### config.mk
export PLATFORM = ihp-sg13g2
export DESIGN_NAME = mem_copy_engine
export DESIGN_NICKNAME = d
export VERILOG_FILES = /design/src/rtl/mem_copy_pkg.sv /design/src/rtl/mem_copy_engine.sv
export SDC_FILE = /design/constraint.sdc
export NUM_CORES = 1
export LEC_CHECK = 0
export BUFFER_PORTS_ARGS = -buffer_cell sg13g2_buf_4
export CAP_MARGIN = 20
export CORE_MARGIN = 24
export CORE_UTILIZATION = 50
export CTS_CLUSTER_SIZE = 7
export DETAILED_ROUTE_END_ITERATION = 10
export GPL_TIMING_DRIVEN = 1
export PLACE_DENSITY = 0.78
export SLEW_MARGIN = 20
export SYNTH_ARGS = -nofsm -noshare
export SYNTH_HDL_FRONTEND = slang
export SYNTH_SLANG_ARGS = --single-unit
### constraint.sdc
create_clock -name Clk -period 4.2 [get_ports Clk]
set_input_delay 0.84 -clock Clk [delete_from_list [all_inputs] [get_ports Clk]]
set_output_delay 0.84 -clock Clk [all_outputs]
set_load 0.005 [all_outputs]
### src/rtl/mem_copy_pkg.sv
// Shared definitions for the memory copy engine, the data memory and the
// top-level memory-side mux.
package mem_copy_pkg;

    localparam int MC_AW = 8;
    localparam int MC_DW = 8;

    typedef enum logic [1:0] {
        ST_IDLE  = 2'd0,
        ST_READ  = 2'd1,
        ST_WRITE = 2'd2,
        ST_DONE  = 2'd3
    } state_t;

endpackage

### src/rtl/mem_copy_engine.sv
// Byte-block copy engine driving the single-port data memory.
// Each byte costs one read cycle and one write cycle.
//
// state    | meaning
// ---------+-----------------------------------------------------------
// ST_IDLE  | waiting for Start; memory outputs parked at 0
// ST_READ  | MemAddr = source pointer, data latched at the clock edge
// ST_WRITE | MemAddr = destination pointer, latched byte written
// ST_DONE  | one-cycle Done pulse, Busy still high
module mem_copy_engine
    import mem_copy_pkg::*;
#(
    parameter int AW = MC_AW,
    parameter int DW = MC_DW
) (
    input  logic          Clk,
    input  logic          Reset,
    input  logic          Start,
    input  logic [AW-1:0] SrcAddr,
    input  logic [AW-1:0] DstAddr,
    input  logic [AW-1:0] Len,
    input  logic          Descending,
    output logic [AW-1:0] MemAddr,
    output logic [DW-1:0] MemWData,
    output logic          MemWrite,
    input  logic [DW-1:0] MemRData,
    output logic          Busy,
    output logic          Done
);

    state_t        r_state;
    state_t        w_next_state;
    logic [AW-1:0] r_src_ptr;
    logic [AW-1:0] r_dst_ptr;
    logic [AW-1:0] r_count;
    logic [DW-1:0] r_data;
    logic          r_desc;
    logic [AW-1:0] w_step;
    logic          w_last;

    // Adding all-ones is a decrement mod 2**AW, so one adder serves both directions.
    assign w_step = r_desc ? '1 : AW'(1);
    assign w_last = (r_count == AW'(1));

    // State register; reset parks the FSM in IDLE immediately.
    always_ff @(posedge Clk or posedge Reset) begin
        if (Reset) begin
            r_state <= ST_IDLE;
        end else begin
            r_state <= w_next_state;
        end
    end

    // Next-state decode; Start is only looked at in IDLE.
    always_comb begin
        w_next_state = r_state;
        case (r_state)
            ST_IDLE:  if (Start) w_next_state = (Len == '0) ? ST_DONE : ST_READ;
            ST_READ:  w_next_state = ST_WRITE;
            ST_WRITE: w_next_state = w_last ? ST_DONE : ST_READ;
            ST_DONE:  w_next_state = ST_IDLE;
            default:  w_next_state = ST_IDLE;
        endcase
    end

    // Pointer, counter and data latch; request inputs are captured once at the Start edge.
    always_ff @(posedge Clk or posedge Reset) begin
        if (Reset) begin
            r_src_ptr <= '0;
            r_dst_ptr <= '0;
            r_count   <= '0;
            r_data    <= '0;
            r_desc    <= 1'b0;
        end else begin
            case (r_state)
                ST_IDLE: begin
                    if (Start) begin
                        r_desc  <= Descending;
                        r_count <= Len;
                        if (Descending) begin
                            // Start from the top byte so an upward-overlapping copy is safe.
                            r_src_ptr <= SrcAddr + Len - AW'(1);
                            r_dst_ptr <= DstAddr + Len - AW'(1);
                        end else begin
                            r_src_ptr <= SrcAddr;
                            r_dst_ptr <= DstAddr;
                        end
                    end
                end
                ST_READ: begin
                    r_data <= MemRData;
                end
                ST_WRITE: begin
                    r_src_ptr <= r_src_ptr + w_step;
                    r_dst_ptr <= r_dst_ptr + w_step;
                    r_count   <= r_count - AW'(1);
                end
                default: begin
                end
            endcase
        end
    end

    // Memory-side outputs decoded from state only, so Reset drops MemWrite at once.
    always_comb begin
        MemAddr  = '0;
        MemWData = '0;
        MemWrite = 1'b0;
        case (r_state)
            ST_READ: begin
                MemAddr = r_src_ptr;
            end
            ST_WRITE: begin
                MemAddr  = r_dst_ptr;
                MemWData = r_data;
                MemWrite = 1'b1;
            end
            default: begin
            end
        endcase
    end

    assign Busy = (r_state != ST_IDLE);
    assign Done = (r_state == ST_DONE);

endmodule

Yosys cells after proc, flatten, opt, wreduce, memory -nomap -nowiden
Index checks and enable logic that the tools add are counted.
{ "word_totals": {"ram_bits": 0, "elab_cells": 40, "memories": 0, "out_inout_bits": 19, "in_bits": 36, "latchBits": 0, "mem_bits_ro": 0, "reg_bits": 35} }
{ "classes": {"magnitude_cmp": 0, "n_eq_ne": 5, "shifts": 0, "bitwise_logic": 0, "mul": 0, "div": 0, "mux": 16, "add_sub_neg": 7, "reduce_logical": 6} }
{ "ops": {"columns": ["op", "count"], "rows": [
  ["$pmux 8 s2", 4],
  ["$mux 8", 7],
  ["$add 8x8->8", 4],
  ["$sub 8x1->8 const B", 3],
  ["$eq 8x1->1 const B", 1],
  ["$logic_not 8->1", 1],
  ["$pmux 2 s4", 1],
  ["$mux 2", 3],
  ["$eq 2x2->1 const B", 2],
  ["$reduce_and 2->1", 2],
  ["$reduce_bool 2->1", 2],
  ["$eq 2x1->1 const B", 1],
  ["$logic_not 2->1", 1],
  ["$ne 2x2->1 const B", 1],
  ["$mux 1", 1]
]} }

Depth between registers and ports, before layout
{ "logic_depth": {"depth_word": 5, "depth_mapped": 10, "depth_no_buf": 8} }

Least setup slack after synthesis
No wires, ideal clock.
{ "synth_timing": {"path_type": "input to register", "from": "input Len[1]", "to": "register r_dst_ptr[7]", "required_time_ps": 4068, "stages": 8, "n_path_buf": 0, "setup_ps": 132, "setup_slack_ps": 2111, "t_arrival_ps": 1957, "cell_sequence": "or4_1 o21ai_1 nand3_1 or3_2 a21oi_1 a21oi_2 mux2_1 nand4_1"} }
{ "synth_via": {"elab_chain_len": 5} }
{ "synth_lines": {"columns": ["element", "line", "text"], "rows": [
  ["from (decl)", "mem_copy_engine.sv:21", "input logic [AW-1:0] Len,"],
  ["$add 8x8->8", "mem_copy_engine.sv:83", "r_dst_ptr <= DstAddr + Len - AW'(1);"],
  ["$sub 8x1->8", "mem_copy_engine.sv:83", null],
  ["$mux 8", "mem_copy_engine.sv:80", "if (Descending) begin"],
  ["$mux 8", "mem_copy_engine.sv:77", "if (Start) begin"],
  ["$pmux 8 s2", "mem_copy_engine.sv:75", "case (r_state)"],
  ["to (signal assigned)", "mem_copy_engine.sv:83", null],
  ["to (signal assigned)", "mem_copy_engine.sv:86", "r_dst_ptr <= DstAddr;"],
  ["to (signal assigned)", "mem_copy_engine.sv:95", "r_dst_ptr <= r_dst_ptr + w_step;"],
  ["to (decl)", "mem_copy_engine.sv:34", "logic [AW-1:0] r_dst_ptr;"]
]} }
No other way between the ends. The select of a mux whose other input is x is not followed.
A chain may end at the register's enable or synchronous reset.

Final worst setup path
{ "layout_timing": {"from": "input Len[2]", "to": "register r_dst_ptr[6]"} }
Same word-level chain as after synthesis.

==> flow_summary.ini <==
[sta]
drv_slew = 0
fin_crit_sh_pct = 51.84
max_slew.worst_pin.slew_ns = 0.4082
fmax_ghz = 0.4593
setup_tns_ns = 0
finalClockSkew_ns = 0.008294
finalSetupViolations = 0
hold_ws_ns = 0.3177
final.min_clock_period_ns = 2.177
hold_viol = 0
relSlewSlack_pct = 83.72
drv_fanout = 0
rsz0062_at_grt = false

[global_routing]
grt_first_pass_wirelength_mm = 22.90
antenna_found_initial = 0
grt_usage_pct = 7.592
grt_max_degree = 9
grt-ovfl-total = 0
grt_pass1_vias = 3656

[synthesis]
synthCells = 494
syn_area_per_cell_sq_um = 12.62
syn_nets = 530
ys.warnings.count = 1
synthTopCellsByCount = o21ai_1, nor2_1, buf_1, dfrbpq_1, nand2_1
synth.top_cell.area_share_pct = 27.52
synth_area_leader_cell = dfrbpq_1
netlist_area_sq_mm = 0.006232
synth_cell_types = 36
yosys_register_bits = 35
synth_flop_cell = dfrbpq_1
ys_seq_area_share_pct = 27.52
synth.area.top_cells = dfrbpq_1, o21ai_1, xnor2_1
synth.most_common_cell = o21ai_1

[floorplan]
initial_core_util_pct = 52.88
rows = 28
nWellTaps = 0
io_pins = 55
die-width_um = 159.6
dieArea_sq_mm = 0.02549
dieHeight_um = 159.6
coreArea_sq_mm = 0.01179

[power_and_ir_drop]
p_leak_nw = 331.5
p_per_area_mw_per_mm2 = 261.6
internal-power_mw = 1.173
p_seq_share_pct = 44.2
p_sw_share_pct = 35.99
power_frac_clock_pct = 8.8
p_sw_mw = 0.6596
ir_drop_v = 0.003586
combPwrFrac_pct = 47.0

[clock_network]
cts_tree = built
clk_latency_ns = 0.23
cts_resized = 0
cts_root_buf = buf_4
htree_levels = 3
cts_setup_buffers = 0
numCtsBuffers = 9
cts.path.max_buffers = 2
cts.sinks = 35
cts_hold_buf = 0
clk_pin_slew_worst_paths_ns = 0.05

[drt]
drc = 0
drtIter0Drc = 282
routed_wl_mm = 14.01
wl_per_cell_um = 25.33
num_vias = 3701
via_per_inst = 6.693
first_pass_iters = 5
ant_nets = 0

[worst_setup_path]
crit_path_frequent_cell = o21ai_1
path_delay_family = simple AND/OR/NAND/NOR gates
cp_cell_sequence = buf_4 > buf_1 > or2_2 > o21ai_1 > nand3_1 > nor3_1 > o21ai_1 > a221oi_1 > a21o_1 > nand4_1
rr_worst_depth = 9
cp_num_buf_inv = 2
slowest_delay_ns = 0.22
cp.arrival_ns = 2.28
critPathMaxFanout = 8
crit_slowest_cell = nand3_1
required_ns = 4.30
end_kind = flip-flop
start_kind = input pin
crit_type = in2reg
critical_path_depth = 10

[final_layout]
fin_area_sq_mm = 0.007007
antenna_cells = 0
layout-drive-gt1-share_pct = 12.66
fill_cells = 681
layout.nets = 586
area_growth_pct = 12.43

[place]
dpl_cell_area_sq_mm = 0.006849
place_congestion = 0.5419
io_buffers = 54
post-dp-hpwl_mm = 11.27

[min_path]
hold_path_class = reg2reg
hold_depth = 1

[outcome]
status = completed

[job]
drv_cap = 0
-- power by group through the flow --
| stage | logic, mW | clock network (mW) | registers [mW] |
|---|---|---|---|
| 2_1_floorplan | 0.626 | 0 | 0.741 |
| 3_3_place_gp | 0.830 | 0 | 0.806 |
| 3_5_place_dp | 0.854 | 0 | 0.813 |
| 4_1_cts | 0.861 | 0.164 | 0.809 |
| 5_1_grt | 0.963 | 0.177 | 0.831 |
| 6_report | 0.862 | 0.161 | 0.810 |
-- worst register-to-register path: stages (launching register included) --
cell	delay (ns)
dfrbpq_1	0.22
buf_1	0.17
nor2_1	0.08
or2_1	0.12
inv_1	0.09
nand2_1	0.24
nor4_1	0.23
o21ai_1	0.08
nor3_1	0.14
nand3b_1	0.11
-- state kept, by name (all words and copies together) (netlist names) --
| register | cells |
|---|---|
| r_dst_ptr | 8 |
| r_count | 8 |
| r_desc | 1 |
| r_state | 2 |
| r_src_ptr | 8 |
| r_data | 8 |
-- per-layer routing --
layer   track usage [%]  routed length (um)
Metal5                0                   0
Metal4          0.05240                 815
Metal3            12.36                6506
Metal2            18.64                6685
-- layout make-up --
class	instances	area [sq um]	area share, %
multi-input cells	381	3910	55.80
flip-flops and latches	35	1715	24.47
repair buffers	89	1038	14.81
inverters	34	186.9	2.667
clock buffers	9	130.6	1.864
clock inverters	5	27.22	0.3884
-- cell usage in the layout (no fill, tap or decap), types with 4 or more instances in the layout --
master / netlist / final
a21o_1: 6 / 6
a21oi_1: 28 / 28
a221oi_1: 9 / 9
a22oi_1: 27 / 27
and2_1: 19 / 19
buf_1: 36 / 35
buf_4: 4 / 63
dfrbpq_1: 35 / 35
inv_1: 33 / 38
mux2_1: 15 / 15
nand2_1: 34 / 34
nand2b_1: 13 / 13
nand3_1: 26 / 26
nand3b_1: 6 / 6
nand4_1: 6 / 6
nor2_1: 45 / 45
nor2b_1: 7 / 7
nor3_1: 17 / 17
nor4_1: 11 / 11
o21ai_1: 50 / 50
or2_1: 9 / 9
or3_1: 4 / 4
or4_1: 6 / 6
xnor2_1: 30 / 30
xor2_1: 6 / 6
-- path summary, 6_finish.rpt --
kind	start	endpoint	slack [ns]
setup / recovery	Len[2]	r_dst_ptr[6]	2.02
hold / removal	r_data[4]	r_data[4]	0.32
setup reg to reg	r_state[1]	r_src_ptr[6]	2.60
hold reg to reg	r_data[4]	r_data[4]	0.32
max in group asynchronous	Reset	r_desc	2.76
min in group asynchronous	Reset	r_data[2]	0.91
-- kinds of logic (layout without fill, tap and decap cells) --
family	after synthesis	in the layout	share of synthesized area [%]
xor+xnor	36	36	8.386
compound gates	121	121	19.61
flops	35	35	27.52
mux	15	15	4.368
simple gates	209	209	30.37
buf+inv	78	137	9.754
-- metrics by stage --
step | worst slack (ns) | util [%] | total power [mW] | instances
2_1_floorplan | 2.111 | - | 1.368 | 494
3_3_place_gp | 1.895 | 58.11 | 1.635 | 539
3_5_place_dp | 1.819 | 58.11 | 1.666 | 539
4_1_cts | 2.061 | 59.45 | 1.834 | 553
5_1_grt | 1.873 | 59.45 | 1.972 | 553
6_report | 2.023 | 59.45 | 1.833 | 553
No activity file was read; power rests on OpenSTA's default activity.
